`src/rtl/mul16_seq_ctrl_if.sv`:
```
// Request/response and shared 8x8 core signals of mul16_seq_ctrl.
// The sequencer takes the slave view; the requester/core side takes the master view.
interface mul16_seq_ctrl_if;
    logic        start;
    logic        mode;
    logic [15:0] a;
    logic [15:0] b;
    logic [7:0]  mul_x;
    logic [7:0]  mul_y;
    logic        mul_sel;
    logic [15:0] mul_p;
    logic        busy;
    logic        done;
    logic [31:0] c;

    modport slave (
        input  start, mode, a, b, mul_p,
        output mul_x, mul_y, mul_sel, busy, done, c
    );

    modport master (
        output start, mode, a, b, mul_p,
        input  mul_x, mul_y, mul_sel, busy, done, c
    );
endinterface

```
`src/rtl/mul16_seq_ctrl.sv`:
```
// 16x16 unsigned multiply sequenced over one shared 8x8 core: exact (four partial
// products) or error-tolerant (exact high bytes, approximate low bytes, no carry).
module mul16_seq_ctrl (
    input  logic                    clk,
    input  logic                    rst,
    mul16_seq_ctrl_if.slave         bus_io
);

    typedef enum logic [2:0] {
        StIdle,
        StLl,
        StLh,
        StHl,
        StHh,
        StDone
    } state_e;

    state_e      state_q, state_d;
    logic [15:0] a_q, a_d;
    logic [15:0] b_q, b_d;
    logic        mode_q, mode_d;
    logic [31:0] acc_q, acc_d;
    logic [31:0] c_q, c_d;

    logic [7:0]  mul_x;
    logic [7:0]  mul_y;
    logic        mul_sel;
    logic        busy;
    logic        done;
    logic [31:0] prod_ext;

    assign prod_ext = {16'h0000, bus_io.mul_p};

    always_ff @(posedge clk) begin
        if (rst) begin
            state_q <= StIdle;
            a_q     <= '0;
            b_q     <= '0;
            mode_q  <= 1'b0;
            acc_q   <= '0;
            c_q     <= '0;
        end else begin
            state_q <= state_d;
            a_q     <= a_d;
            b_q     <= b_d;
            mode_q  <= mode_d;
            acc_q   <= acc_d;
            c_q     <= c_d;
        end
    end

    always_comb begin
        state_d = state_q;
        a_d     = a_q;
        b_d     = b_q;
        mode_d  = mode_q;
        acc_d   = acc_q;
        c_d     = c_q;
        mul_x   = '0;
        mul_y   = '0;
        mul_sel = 1'b0;
        busy    = 1'b0;
        done    = 1'b0;

        unique case (state_q)
            // DONE accepts a new request exactly like IDLE for back-to-back use.
            StIdle, StDone: begin
                done = (state_q == StDone);
                if (bus_io.start) begin
                    a_d    = bus_io.a;
                    b_d    = bus_io.b;
                    mode_d = bus_io.mode;
                    if ((bus_io.a == 16'h0000) || (bus_io.b == 16'h0000)) begin
                        c_d     = '0;
                        state_d = StDone;
                    end else begin
                        acc_d   = '0;
                        state_d = StLl;
                    end
                end else begin
                    state_d = StIdle;
                end
            end

            StLl: begin
                busy    = 1'b1;
                mul_x   = a_q[7:0];
                mul_y   = b_q[7:0];
                mul_sel = mode_q;
                if (mode_q) begin
                    acc_d[15:0] = bus_io.mul_p;
                    state_d     = StHh;
                end else begin
                    acc_d   = prod_ext;
                    state_d = StLh;
                end
            end

            StLh: begin
                busy    = 1'b1;
                mul_x   = a_q[7:0];
                mul_y   = b_q[15:8];
                acc_d   = acc_q + (prod_ext << 8);
                state_d = StHl;
            end

            StHl: begin
                busy    = 1'b1;
                mul_x   = a_q[15:8];
                mul_y   = b_q[7:0];
                acc_d   = acc_q + (prod_ext << 8);
                state_d = StHh;
            end

            StHh: begin
                busy  = 1'b1;
                mul_x = a_q[15:8];
                mul_y = b_q[15:8];
                if (mode_q) begin
                    c_d = {bus_io.mul_p, acc_q[15:0]};
                end else begin
                    c_d = acc_q + (prod_ext << 16);
                end
                state_d = StDone;
            end

            default: state_d = StIdle;
        endcase
    end

    assign bus_io.mul_x   = mul_x;
    assign bus_io.mul_y   = mul_y;
    assign bus_io.mul_sel = mul_sel;
    assign bus_io.busy    = busy;
    assign bus_io.done    = done;
    assign bus_io.c       = c_q;

endmodule

```
`src/flat_wrapper.sv`:
```
// flat-port wrapper written by rule: the top's interface ports become plain ports
module mul16_seq_ctrl_flat 
  (clk, rst, bus_io_start, bus_io_mode, bus_io_a, bus_io_b, bus_io_mul_p, bus_io_mul_x, bus_io_mul_y, bus_io_mul_sel, bus_io_busy, bus_io_done, bus_io_c);
  mul16_seq_ctrl_if bus_io_i ();
  input  logic clk;
  input  logic rst;
  input wire logic [$bits(bus_io_i.start)-1:0] bus_io_start;
  input wire logic [$bits(bus_io_i.mode)-1:0] bus_io_mode;
  input wire logic [$bits(bus_io_i.a)-1:0] bus_io_a;
  input wire logic [$bits(bus_io_i.b)-1:0] bus_io_b;
  input wire logic [$bits(bus_io_i.mul_p)-1:0] bus_io_mul_p;
  output wire logic [$bits(bus_io_i.mul_x)-1:0] bus_io_mul_x;
  output wire logic [$bits(bus_io_i.mul_y)-1:0] bus_io_mul_y;
  output wire logic [$bits(bus_io_i.mul_sel)-1:0] bus_io_mul_sel;
  output wire logic [$bits(bus_io_i.busy)-1:0] bus_io_busy;
  output wire logic [$bits(bus_io_i.done)-1:0] bus_io_done;
  output wire logic [$bits(bus_io_i.c)-1:0] bus_io_c;
  assign bus_io_i.start = bus_io_start;
  assign bus_io_i.mode = bus_io_mode;
  assign bus_io_i.a = bus_io_a;
  assign bus_io_i.b = bus_io_b;
  assign bus_io_i.mul_p = bus_io_mul_p;
  assign bus_io_mul_x = bus_io_i.mul_x;
  assign bus_io_mul_y = bus_io_i.mul_y;
  assign bus_io_mul_sel = bus_io_i.mul_sel;
  assign bus_io_busy = bus_io_i.busy;
  assign bus_io_done = bus_io_i.done;
  assign bus_io_c = bus_io_i.c;
  mul16_seq_ctrl u_core (.clk(clk), .rst(rst), .bus_io(bus_io_i));
endmodule
```
`config.mk`:
```
export PLATFORM = ihp-sg13g2
export DESIGN_NAME = mul16_seq_ctrl_flat
export DESIGN_NICKNAME = d
export VERILOG_FILES = /design/src/rtl/mul16_seq_ctrl_if.sv /design/src/rtl/mul16_seq_ctrl.sv /design/src/flat_wrapper.sv
export SDC_FILE = /design/constraint.sdc
export NUM_CORES = 1
export LEC_CHECK = 0
export BUFFER_PORTS_ARGS = -buffer_cell sg13g2_buf_2
export CORE_AREA = 35 35 208 160
export CTS_CLUSTER_DIAMETER = 100
export DETAILED_ROUTE_END_ITERATION = 12
export DIE_AREA = 0 0 243 195
export PLACE_DENSITY = 0.84
export SYNTH_ARGS = -nofsm -noshare
export SYNTH_HDL_FRONTEND = slang
export SYNTH_SLANG_ARGS = --single-unit
```
`constraint.sdc`:
```
create_clock -name clk -period 6.4 [get_ports clk]
set_clock_uncertainty 0.15 [all_clocks]
set_input_delay 0.96 -clock clk [delete_from_list [all_inputs] [get_ports clk]]
set_output_delay 0.96 -clock clk [all_outputs]
set_load 0.01 [all_outputs]
```
==> load_flow_metrics.sql, run 1 <==
INSERT INTO impl_metrics (metric_group, metric, value, unit) VALUES
('run_status', 'run_status', 'finished with violations', ''),
('run_status', 'violations', 'max-fanout violations', ''),
('pwr', 'vdd_ir_drop_max', '0.00194', 'V'),
('clocking', 'clock_sink_count', '100', ''),
('floorplanning', 'pin_count', '103', ''),
('setup_path', 'r2r.worst_path.cells', '11', ''),
('logic_synthesis', 'synth.avg_cell_area', '14.0', 'sq um'),
('logic_synthesis', 'yosys.cell_types.count', '29', ''),
('floorplanning', 'die-area', '0.0474', 'sq mm'),
('finish', 'drive_above_1_share', '11.7', '%'),
('timing', 'worst_pin_slew', '0.726', 'ns'),
('setup_path', 'timing.critical_path.from_type', 'primary input', ''),
('routing', 'first_pass_iters', '5', ''),
('setup_path', 'regToRegStartpoint', 'u_core.acc_q[9]$_SDFFE_PP0P_', ''),
('clocking', 'ctsLongestPathBuffers', '2', ''),
('logic_synthesis', 'synthesis.area', '0.0114', 'sq mm'),
('routing', 'detail_route.vias_per_cell', '5.99', ''),
('placed_design', 'placement.io_buffers', '102', ''),
('setup_path', 'r2r-end', 'u_core.acc_q[20]$_SDFFE_PP0P_', ''),
('logic_synthesis', 'synth_warnings', '1', ''),
('min_path', 'min_delay_path_depth', '2', ''),
('finish', 'fin_util', '65.4', '%'),
('timing', 'fraction_of_the_cycle_the_final_worst_path_needs', '47.7', '%'),
('setup_path', 'element_type_at_the_critical_path_end', 'flop', ''),
('timing', 'final-setup-viol-count', '0', ''),
('routing', 'drt_drc_violations_left', '0', ''),
('min_path', 'worst_hold_path_type', 'reg2reg', ''),
('placed_design', 'gp_congestion', '0.552', ''),
('finish', 'finish.net_count', '1069', ''),
('routing', 'drt_wl_total', '26.2', 'mm'),
('timing', 'post-route-min-period', '3.06', 'ns'),
('clocking', 'post-cts-setup-buffer-count', '0', ''),
('clocking', 'clkSlewWorstSetupHoldPaths', '0.03', 'ns'),
('grt', 'first_global_vias', '5990', ''),
('clocking', 'post_cts_hold_buffer_count', '0', ''),
('pwr', 'leakage', '0.524', 'uW'),
('setup_path', 'critical_path.max_fanout', '7', ''),
('setup_path', 'worstSetupPathType', 'in2reg', ''),
('grt', 'grtUsageTotal', '7.14', '%'),
('floorplanning', 'tap_cells', '0', ''),
('grt', 'overflow', '0', ''),
('floorplanning', 'placement_rows', '32', ''),
('logic_synthesis', 'part_of_the_yosys_area_used_for_sequential_elements', '43.0', '%'),
('floorplanning', 'die_x', '243', 'um'),
('pwr', 'power.density', '123', 'mW/mm^2'),
('grt', 'grt_max_degree', '17', ''),
('timing', 'maxSlewHeadroom', '71.1', '%'),
('clocking', 'worst_skew_pair.late_latency', '0.30', 'ns'),
('logic_synthesis', 'post_synth_inst_count', '816', ''),
('finish', 'antenna_cells_inserted', '0', ''),
('grt', 'antenna_found_initial', '0', ''),
('clocking', 'clk_root_buffer_cell', 'sg13g2_buf_8', ''),
('timing', 'hold_slack', '0.137', 'ns'),
('grt', 'wire_length_of_the_first_global_routing_pass', '39.8', 'mm'),
('clocking', 'cts_tree', 'built', ''),
('placed_design', 'post-dp-hpwl', '21.4', 'mm'),
('timing', 'drv_fanout', '1', ''),
('clocking', 'cts.htree.levels', '4', ''),
('routing', 'initialDrtViolationCount', '281', ''),
('setup_path', 'worstPathRequired', '6.42', 'ns'),
('clocking', 'cts_inserted_buffers', '17', ''),
('setup_path', 'reg2reg_setup_slack', '3.87', 'ns'),
('placed_design', 'dp.cells', '998', ''),
('finish', 'mostFrequentLayoutCell', 'sg13g2_nand2_1', ''),
('timing', 'achievable-frequency', '327', 'MHz'),
('min_path', 'worst_hold_path.endpoint', 'u_core.bus_io.c[27]$_SDFFE_PP0P_', ''),
('timing', 'report.final.slew_viol_count', '0', ''),
('routing', 'ant_nets', '0', ''),
('finish', 'layout.cells.most_common_list', 'sg13g2_nand2_1, sg13g2_buf_2, sg13g2_dfrbpq_1, sg13g2_tiehi, sg13g2_a21oi_1', ''),
('floorplanning', 'core_area', '0.0209', 'sq mm'),
('finish', 'final_cells', '1027', ''),
('finish', 'area.growth.synth_to_final', '20.0', '%'),
('floorplanning', 'fp.dieH', '195', 'um'),
('timing', 'totalNegativeSetupSlack', '0', 'ns'),
('min_path', 'startpoint_of_the_worst_hold_path', 'u_core.bus_io.c[27]$_SDFFE_PP0P_', ''),
('job', 'cap_violations', '0', ''),
('floorplanning', 'initial_core_utilization', '54.5', '%'),
('routing', 'num_vias', '6148', ''),
('clocking', 'cts_resized', '0', ''),
('routing', 'wire_per_inst', '25.5', 'um'),
('logic_synthesis', 'number_of_synthesized_register_bits', '100', ''),
('timing', 'finalHoldViolCount', '0', ''),
('setup_path', 'arrival', '3.07', 'ns'),
('timing', 'grt_setup_unrepaired', 'false', '');
## power breakdown
group | internal [uW] | switching (uW) | total (uW)
Clock | 380 | 189 | 569
Sequential | 892 | 20.5 | 912
Combinational | 73.7 | 128 | 202
## stage by stage
stage | power (uW) | setup WS (ns) | cell area (sq um)
5_1_grt | 1740 | 3.25 | 13700
4_1_cts | 1690 | 3.41 | 13700
2_1_floorplan | 1060 | 3.61 | 12100
3_3_place_gp | 1110 | 3.20 | 12800
3_5_place_dp | 1120 | 3.09 | 12800
6_report | 1680 | 3.34 | 13700
## synth_stat cells
cell	instances	share of area, %
sg13g2_nor3_2	1	0.14
sg13g2_nand3_1	33	2.6
sg13g2_xor2_1	8	1.0
sg13g2_nand3b_1	2	0.22
sg13g2_nor2b_1	13	1.0
sg13g2_nor3_1	20	1.6
sg13g2_dfrbpq_1	100	43
sg13g2_or4_1	5	0.64
sg13g2_xnor2_1	40	5.1
sg13g2_nor2_1	83	5.3
sg13g2_a22oi_1	38	3.6
sg13g2_a21o_1	7	0.78
sg13g2_tiehi	1	0.064
sg13g2_or3_1	4	0.45
sg13g2_buf_1	67	4.3
sg13g2_a221oi_1	23	2.9
sg13g2_buf_8	2	0.41
sg13g2_a21oi_1	95	7.6
sg13g2_o21ai_1	41	3.3
sg13g2_buf_2	8	0.64
sg13g2_and3_1	3	0.33
sg13g2_inv_1	35	1.7
sg13g2_nand2_1	136	8.7
sg13g2_and2_1	8	0.64
sg13g2_mux2_1	2	0.32
sg13g2_nand2b_1	6	0.48
sg13g2_or2_1	10	0.80
sg13g2_nand4_1	9	0.86
sg13g2_nor4_1	16	1.5
## metal layers
metal	up-vias	share of wire, %	wire [um]	GRT usage, %
Metal1	3187	-	-	-
Metal2	2777	49	12900	16.7
Metal3	182	47	12400	12.2
Metal4	2	3.2	850	0.0268
Metal5	-	0.042	11	0
## state kept, by name, summed over array words and instances (netlist names)
register	cells
u_core.mode_q	1
u_core.acc_q	32
u_core.state_q	3
u_core.b_q	16
u_core.a_q	16
u_core.bus_io.c	32
## kinds of logic (layout without fill, tap and decap cells)
kind of cell              after synthesis  count (layout)  share of synthesized area, %
AOI/OAI and AO/OA                     204             204                          18.2
xor gates and xnor gates               48              48                          6.12
buffers and inverters                 112             224                          7.00
DFF                                   100             100                          43.0
muxes                                   2               2                         0.319
other                                   1             100                        0.0637
and+or+nand+nor                       349             349                          25.3
## layout make-up
type | count | area [sq um]
Timing Repair Buffer | 160 | 1350
Multi-Input combinational cell | 603 | 5680
Tie cell | 100 | 726
Clock inverter | 12 | 65.3
Clock buffer | 17 | 749
Fill cell | 1081 | 7240
Inverter | 35 | 191
Sequential cell | 100 | 4900
## critical path, cell delays in order
cell and delay, ns:
sg13g2_buf_2 0.11, sg13g2_a22oi_1 0.10, sg13g2_or3_1 0.17, sg13g2_a221oi_1 0.33, sg13g2_a221oi_1 0.20, sg13g2_nor3_2 0.18, sg13g2_o21ai_1 0.17, sg13g2_a221oi_1 0.31
sg13g2_a21oi_1 0.16, sg13g2_nor4_1 0.19, sg13g2_nor3_1 0.09, sg13g2_a21oi_1 0.09
## worst max path at each step
stage	start	to	cells past startpoint	slack, ns
final	bus_io_mul_p[1]	u_core.acc_q[20]$_SDFFE_PP0P_	12	3.34
after floorplan	bus_io_mul_p[1]	u_core.acc_q[20]$_SDFFE_PP0P_	13	3.61
after global routing	bus_io_mul_p[1]	u_core.acc_q[29]$_SDFFE_PP0P_	12	3.25
after CTS	bus_io_mul_p[1]	u_core.acc_q[31]$_SDFFE_PP0P_	12	3.41
after detailed placement	bus_io_mul_p[1]	u_core.acc_q[29]$_SDFFE_PP0P_	12	3.09
after global placement	bus_io_mul_p[1]	u_core.acc_q[31]$_SDFFE_PP0P_	12	3.20
Note: power is estimated with default switching activity, not from simulation.
==> inputs of run 2 (changes only) <==
Clock period 6.4 ns to 3.17 ns, I/O delays scaled along.
==> run 2 against run 1 <==
  * The run still ends with max-fanout violations unresolved
  * Setup slack got worse by 2.6 ns
  * Utilization rose by 0.29 points
  * Non-clock buffer count grew 8
  * Via count grew 1.2%
  * Routed wire length increased by 2.3%
  * Die area is the same
  * Power increased by 100%
  * Sequential share of layout area down 0.16 points
  * Register-to-register slack worse by 3.1 ns
  * Critical path depth did not move
  * Combinational power grew 110%
  * Cell count increased by 0.78%
  * Highest routed layer is now Metal4
==> load_flow_metrics.sql, run 2 (synthesized netlist as in run 1, its figures left out) <==
INSERT INTO impl_metrics (metric_group, metric, value, unit) VALUES
('finish', 'total_of_fill_cells_in_the_finished_design', '1098', ''),
('finish', 'design_area', '0.0137', 'sq mm'),
('pwr', 'power_frac_seq', '54.0', '%'),
('timing', 'final-setup-viol-count', '0', ''),
('placed_design', 'placement.io_buffers', '102', ''),
('clocking', 'cts_resized', '0', ''),
('routing', 'wire_per_inst', '25.9', 'um'),
('grt', 'grt_max_degree', '17', ''),
('setup_path', 'critical_path.max_fanout', '7', ''),
('setup_path', 'reg2reg_setup_slack', '0.73', 'ns'),
('setup_path', 'element_type_at_the_critical_path_end', 'flop', ''),
('min_path', 'worst_hold_path_type', 'reg2reg', ''),
('setup_path', 'cpMaxStageDelayCell', 'sg13g2_a221oi_1', ''),
('finish', 'layout.cells.most_common_list', 'sg13g2_nand2_1, sg13g2_buf_2, sg13g2_dfrbpq_1, sg13g2_tiehi, sg13g2_a21oi_1', ''),
('grt', 'first_global_vias', '6245', ''),
('timing', 'grt_setup_unrepaired', 'false', ''),
('setup_path', 'timing.critical_path.from_type', 'primary input', ''),
('floorplanning', 'die-area', '0.0474', 'sq mm'),
('routing', 'num_vias', '6222', ''),
('finish', 'area.growth.synth_to_final', '20.5', '%'),
('routing', 'initialDrtViolationCount', '356', ''),
('setup_path', 'cpMostUsedCell', 'sg13g2_a221oi_1', ''),
('finish', 'multi_input_area', '0.00568', 'sq mm'),
('finish', 'regArea', '0.00490', 'sq mm'),
('floorplanning', 'fp.dieH', '195', 'um'),
('timing', 'totalNegativeSetupSlack', '0', 'ns'),
('routing', 'ant_nets', '0', ''),
('run_status', 'violations', 'max-fanout violations', ''),
('finish', 'antenna_cells_inserted', '0', ''),
('setup_path', 'worstPathRequired', '3.19', 'ns'),
('floorplanning', 'placement_rows', '32', ''),
('pwr', 'clock_power_share', '33.8', '%'),
('setup_path', 'critPathMaxStageDelay', '0.34', 'ns'),
('timing', 'worst_pin_slew', '0.513', 'ns'),
('timing', 'report.final.slew_viol_count', '0', ''),
('clocking', 'post-cts-setup-buffer-count', '0', ''),
('clocking', 'clock_sink_count', '100', ''),
('pwr', 'leakage', '0.512', 'uW'),
('timing', 'maxSlewHeadroom', '79.5', '%'),
('setup_path', 'path_buf_inv', '1', ''),
('routing', 'drt_drc_violations_left', '0', ''),
('timing', 'fraction_of_the_cycle_the_final_worst_path_needs', '77.6', '%'),
('floorplanning', 'tap_cells', '0', ''),
('clocking', 'cts_tree', 'built', ''),
('finish', 'mostFrequentLayoutCell', 'sg13g2_nand2_1', ''),
('finish', 'drive_above_1_share', '11.7', '%'),
('placed_design', 'post-dp-hpwl', '21.7', 'mm'),
('pwr', 'vdd_ir_drop_max', '0.00518', 'V'),
('clocking', 'post_cts_hold_buffer_count', '0', ''),
('clocking', 'cts_inserted_buffers', '17', ''),
('clocking', 'worst_skew_pair.late_latency', '0.30', 'ns'),
('pwr', 'comb_power_share', '12.2', '%'),
('grt', 'wire_length_of_the_first_global_routing_pass', '40.7', 'mm'),
('timing', 'achievable-frequency', '407', 'MHz'),
('placed_design', 'gp_congestion', '0.552', ''),
('clocking', 'clkSlewWorstSetupHoldPaths', '0.03', 'ns'),
('pwr', 'sw_frac_of_total', '20.3', '%'),
('timing', 'drv_fanout', '1', ''),
('pwr', 'power.density', '248', 'mW/mm^2'),
('setup_path', 'arrival', '2.48', 'ns'),
('grt', 'grtUsageTotal', '7.30', '%'),
('job', 'cap_violations', '0', ''),
('floorplanning', 'initial_core_utilization', '54.5', '%'),
('clocking', 'cts.htree.levels', '4', ''),
('clocking', 'clk_root_buffer_cell', 'sg13g2_buf_8', ''),
('placed_design', 'postPlaceCellArea', '0.0129', 'sq mm'),
('run_status', 'run_status', 'finished with violations', ''),
('grt', 'overflow', '0', ''),
('routing', 'first_pass_iters', '4', ''),
('floorplanning', 'pin_count', '103', ''),
('routing', 'detail_route.vias_per_cell', '6.01', ''),
('pwr', 'p_sw', '690', 'uW'),
('setup_path', 'worstSetupPathType', 'in2reg', ''),
('floorplanning', 'die_x', '243', 'um'),
('setup_path', 'crit_family', 'compound AO/OA/AOI/OAI gates', ''),
('grt', 'antenna_found_initial', '0', ''),
('timing', 'finalHoldViolCount', '0', ''),
('floorplanning', 'core_area', '0.0209', 'sq mm'),
('finish', 'finish.net_count', '1077', ''),
('clocking', 'ctsLongestPathBuffers', '2', ''),
('routing', 'drt_wl_total', '26.8', 'mm'),
('setup_path', 'crit_chain', 'buf_2 -> a22oi_1 -> or3_1 -> a221oi_1 -> a221oi_1 -> nor3_2 -> o21ai_1 -> a221oi_1 -> a21oi_1 -> nor4_1 -> nor3_1 -> a21oi_1', ''),
('timing', 'post-route-min-period', '2.46', 'ns'),
('pwr', 'internal_power', '2720', 'uW');
-- run 2: changes by cell type in the layout (fill, tap and decap cells not counted) --
cell	previous run	this run
sg13g2_buf_2	102	103
sg13g2_buf_1	58	65
-- run 2: worst paths after layout --
check / startpoint / cells past startpoint / to
setup reg to reg: u_core.acc_q[9]$_SDFFE_PP0P_ / 11 / u_core.acc_q[20]$_SDFFE_PP0P_
hold reg to reg: u_core.bus_io.c[25]$_SDFFE_PP0P_ / 2 / u_core.bus_io.c[25]$_SDFFE_PP0P_
setup / recovery: bus_io_mul_p[1] / 12 / u_core.acc_q[20]$_SDFFE_PP0P_
hold / removal: u_core.bus_io.c[25]$_SDFFE_PP0P_ / 2 / u_core.bus_io.c[25]$_SDFFE_PP0P_
-- run 2: power by group through the flow --
stage               registers (uW)  clock network [uW]  logic, uW
finish                        1840                1150        415
global route                  1850                1220        456
CTS                           1840                1170        406
detailed placement            1860                   0        403
global placement              1850                   0        394
floorplan                     1840                   0        296
-- run 2: per-layer routing --
metal	routed length (um)	GRT usage [%]	up-vias
Metal4	846	0.0446	0
Metal1	-	-	3196
Metal2	13200	16.6	2849
Metal5	0	0	-
Metal3	12700	12.8	177
-- run 2: cell type report --
| class | count | share of cell area [%] |
|---|---|---|
| clock buffer | 17 | 5.46 |
| clock inverter | 12 | 0.476 |
| inverter | 35 | 1.39 |
| multi-input combinational | 603 | 41.4 |
| sequential | 100 | 35.7 |
| tie | 100 | 5.29 |
| timing repair buffer | 168 | 10.2 |
-- run 2: metrics by stage --
stage | hold slack [ns] | cells | setup slack, ns | util, % | total power (uW)
final | 0.139 | 1035 | 0.711 | 65.6 | 3410
after global routing | 0.151 | 1035 | 0.570 | 65.6 | 3520
after CTS | 0.142 | 1035 | 0.768 | 65.6 | 3410
after detailed placement | 0.133 | 1006 | 0.493 | 61.7 | 2260
after global placement | 0.125 | 1006 | 0.608 | 61.7 | 2250
after floorplan | 0.124 | 915 | 0.864 | - | 2130
-- run 2: tightest hold or removal path: cells and delay by family, from the launching register on --
kind               cells  cell delay (ns)
and+or+nand+nor        1             0.04
DFF                    1             0.18
AOI/OAI and AO/OA      1             0.04
==> inputs of run 3 (changes only) <==
Clock period 3.17 ns to 2.4 ns, I/O delays scaled along.
==> run 3 against run 2 <==
  * Largest cell class unchanged
  * Critical endpoint is now bus_io_mul_x[4]
  * Sequential power up 32%
  * Via count fell by 0.87%
  * Die area unchanged
  * First-iteration DRC count up 5.3%
  * Routed wire length is 0.79% higher
  * Count of clock-buffer cells in the layout unchanged
  * The flow still finishes with violations (max-fanout violations)
  * Utilization grew 0.43 points
==> load_flow_metrics.sql, run 3 (synthesized netlist as in run 1, its figures left out) <==
INSERT INTO impl_metrics (metric_group, metric, value, unit) VALUES
('run_status', 'run_status', 'finished with violations', ''),
('run_status', 'violations', 'max-fanout violations', ''),
('setup_path', 'reg2reg_setup_slack', '0.16', 'ns'),
('placed_design', 'gp_congestion', '0.558', ''),
('timing', 'achievable-frequency', '446', 'MHz'),
('finish', 'layout.cells.most_common_list', 'sg13g2_nand2_1, sg13g2_buf_2, sg13g2_tiehi', ''),
('finish', 'finish.net_count', '1089', ''),
('min_path', 'worst_hold_path.endpoint', 'u_core.b_q[12]$_SDFFE_PP0P_', ''),
('grt', 'grt_max_degree', '17', ''),
('placed_design', 'placement.io_buffers', '102', ''),
('setup_path', 'critPathMaxStageDelay', '0.31', 'ns'),
('finish', 'regArea', '0.00490', 'sq mm'),
('setup_path', 'path_buf_inv', '4', ''),
('timing', 'maxSlewHeadroom', '84.3', '%'),
('floorplanning', 'tap_cells', '0', ''),
('routing', 'drt_drc_violations_left', '0', ''),
('pwr', 'vdd_ir_drop_max', '0.00603', 'V'),
('timing', 'hold_slack', '0.0840', 'ns'),
('clocking', 'clkSlewWorstSetupHoldPaths', '0.03', 'ns'),
('pwr', 'leakage', '0.506', 'uW'),
('finish', 'multi_input_area', '0.00568', 'sq mm'),
('clocking', 'cts_inserted_buffers', '17', ''),
('setup_path', 'critical_path.max_fanout', '8', ''),
('routing', 'metal3_length', '12.7', 'mm'),
('routing', 'initialDrtViolationCount', '375', ''),
('clocking', 'cts_tree', 'built', ''),
('clocking', 'post_cts_hold_buffer_count', '0', ''),
('placed_design', 'post-dp-hpwl', '21.5', 'mm'),
('finish', 'mostFrequentLayoutCell', 'sg13g2_nand2_1', ''),
('setup_path', 'crit_chain', 'buf_1 -> nand2b_1 -> nor2_1 -> buf_1 -> buf_1 -> nand2_1 -> o21ai_1 -> buf_2', ''),
('setup_path', 'arrival', '1.73', 'ns'),
('finish', 'drive_above_1_share', '11.7', '%'),
('clocking', 'ctsLongestPathBuffers', '2', ''),
('timing', 'drv_fanout', '1', ''),
('timing', 'final-setup-viol-count', '0', ''),
('grt', 'wire_length_of_the_first_global_routing_pass', '41.0', 'mm'),
('min_path', 'min_delay_path_depth', '3', ''),
('timing', 'post-route-min-period', '2.24', 'ns'),
('setup_path', 'timing.critical_path.from_type', 'flop', ''),
('routing', 'drt_wl_total', '27.0', 'mm'),
('floorplanning', 'pin_count', '103', ''),
('setup_path', 'worstSetupPathType', 'reg2out', ''),
('grt', 'grtUsageTotal', '7.42', '%'),
('floorplanning', 'initial_core_utilization', '54.5', '%'),
('job', 'cap_violations', '0', ''),
('setup_path', 'r2r.worst_path.cells', '12', ''),
('routing', 'num_vias', '6168', ''),
('setup_path', 'cpMaxStageDelayCell', 'sg13g2_nor2_1', ''),
('min_path', 'worst_hold_path_type', 'in2reg', ''),
('routing', 'detail_route.wirelength.metal2', '13.4', 'mm'),
('placed_design', 'dp.cells', '1014', ''),
('grt', 'first_global_vias', '6115', ''),
('placed_design', 'postPlaceCellArea', '0.0130', 'sq mm'),
('setup_path', 'regToRegStartpoint', 'u_core.acc_q[8]$_SDFFE_PP0P_', ''),
('min_path', 'startpoint_of_the_worst_hold_path', 'bus_io_b[12]', ''),
('timing', 'finalHoldViolCount', '0', ''),
('clocking', 'clk_root_buffer_cell', 'sg13g2_buf_8', ''),
('pwr', 'power.density', '327', 'mW/mm^2'),
('floorplanning', 'die_x', '243', 'um'),
('routing', 'metal4_length', '976', 'um'),
('finish', 'antenna_cells_inserted', '0', ''),
('setup_path', 'crit_family', 'buffers and inverters', ''),
('timing', 'report.final.slew_viol_count', '0', ''),
('timing', 'worst_pin_slew', '0.393', 'ns'),
('clocking', 'cts.htree.levels', '4', ''),
('routing', 'wire_per_inst', '25.8', 'um'),
('routing', 'ant_nets', '0', ''),
('floorplanning', 'core_area', '0.0209', 'sq mm'),
('grt', 'antenna_found_initial', '0', ''),
('setup_path', 'cpMostUsedCell', 'sg13g2_buf_1', ''),
('finish', 'final_cells', '1047', ''),
('clocking', 'worst_skew_pair.late_latency', '0.31', 'ns'),
('finish', 'area.growth.synth_to_final', '21.3', '%'),
('grt', 'overflow', '0', ''),
('routing', 'first_pass_iters', '5', ''),
('setup_path', 'r2r-end', 'u_core.acc_q[20]$_SDFFE_PP0P_', ''),
('setup_path', 'element_type_at_the_critical_path_end', 'output pin', ''),
('finish', 'total_of_fill_cells_in_the_finished_design', '1097', ''),
('finish', 'fin_util', '66.1', '%'),
('finish', 'design_area', '0.0138', 'sq mm'),
('clocking', 'clock_sink_count', '100', ''),
('floorplanning', 'placement_rows', '32', ''),
('timing', 'fraction_of_the_cycle_the_final_worst_path_needs', '93.5', '%'),
('setup_path', 'worstPathRequired', '1.89', 'ns'),
('routing', 'detail_route.vias_per_cell', '5.89', ''),
('floorplanning', 'fp.dieH', '195', 'um'),
('pwr', 'fin_total_pwr', '4520', 'uW'),
('floorplanning', 'die-area', '0.0474', 'sq mm');
[run 3: cell count changes in the layout (fill, tap and decap cells not counted)]
cell             delta
sg13g2_buf_1       +11
sg13g2_dfrbpq_2     +1
sg13g2_dfrbpq_1     -1
sg13g2_buf_2        +1
[run 3: metrics by stage]
step | TNS, ns | setup slack [ns]
2_1_floorplan | 0 | 0.210
3_3_place_gp | 0 | 0.0307
3_5_place_dp | -0.0781 | -0.0406
4_1_cts | 0 | 0.109
5_1_grt | -0.0391 | -0.0266
6_report | 0 | 0.155
[run 3: power breakdown]
group	internal [uW]	total [uW]	switching (uW)
logic	204	555	351
clock network	1010	1530	519
registers	2380	2430	53.8
total	3600	4520	924
[run 3: cell type report]
class	instances	area share, %
multi-input cells	603	41.2
clock buffers	17	5.43
flip-flops and latches	100	35.5
tie cells	100	5.25
inverters	35	1.38
repair buffers	180	10.8
clock inverters	12	0.473
[run 3: worst max-delay path by stage]
| stage | startpoint | end | cells after the start | slack (ns) |
|---|---|---|---|---|
| global placement | bus_io_mul_p[1] | u_core.acc_q[28]$_SDFFE_PP0P_ | 13 | 0.03 |
| finish | u_core.state_q[2]$_SDFF_PP0_ | bus_io_mul_x[4] | 8 | 0.16 |
| global route | u_core.acc_q[8]$_SDFFE_PP0P_ | u_core.acc_q[27]$_SDFFE_PP0P_ | 12 | -0.03 |
| detailed placement | bus_io_mul_p[1] | u_core.acc_q[28]$_SDFFE_PP0P_ | 13 | -0.04 |
| CTS | u_core.acc_q[9]$_SDFFE_PP0P_ | u_core.acc_q[28]$_SDFFE_PP0P_ | 12 | 0.11 |
| floorplan | bus_io_mul_p[1] | u_core.acc_q[20]$_SDFFE_PP0P_ | 13 | 0.21 |
[run 3: what timing repair did]
| item | 4_1_cts | 5_1_grt |
|---|---|---|
| setup buffers | 0 | 4 |
| endpoints found under the hold margin | 0 | 0 |
| setup endpoints to repair | 0 | 4 |
| resized for setup | 0 | 1 |
[run 3: per-layer routing]
metal,part of all wire (%),track usage (%)
Metal5,0,0
Metal4,3.6,0.187
Metal3,47,12.9
Metal2,50,17.0
[run 3: tightest hold or removal path, cell delays in order]
cell and delay [ns]:
sg13g2_buf_2 0.06, sg13g2_nand2_1 0.03, sg13g2_a21oi_1 0.05
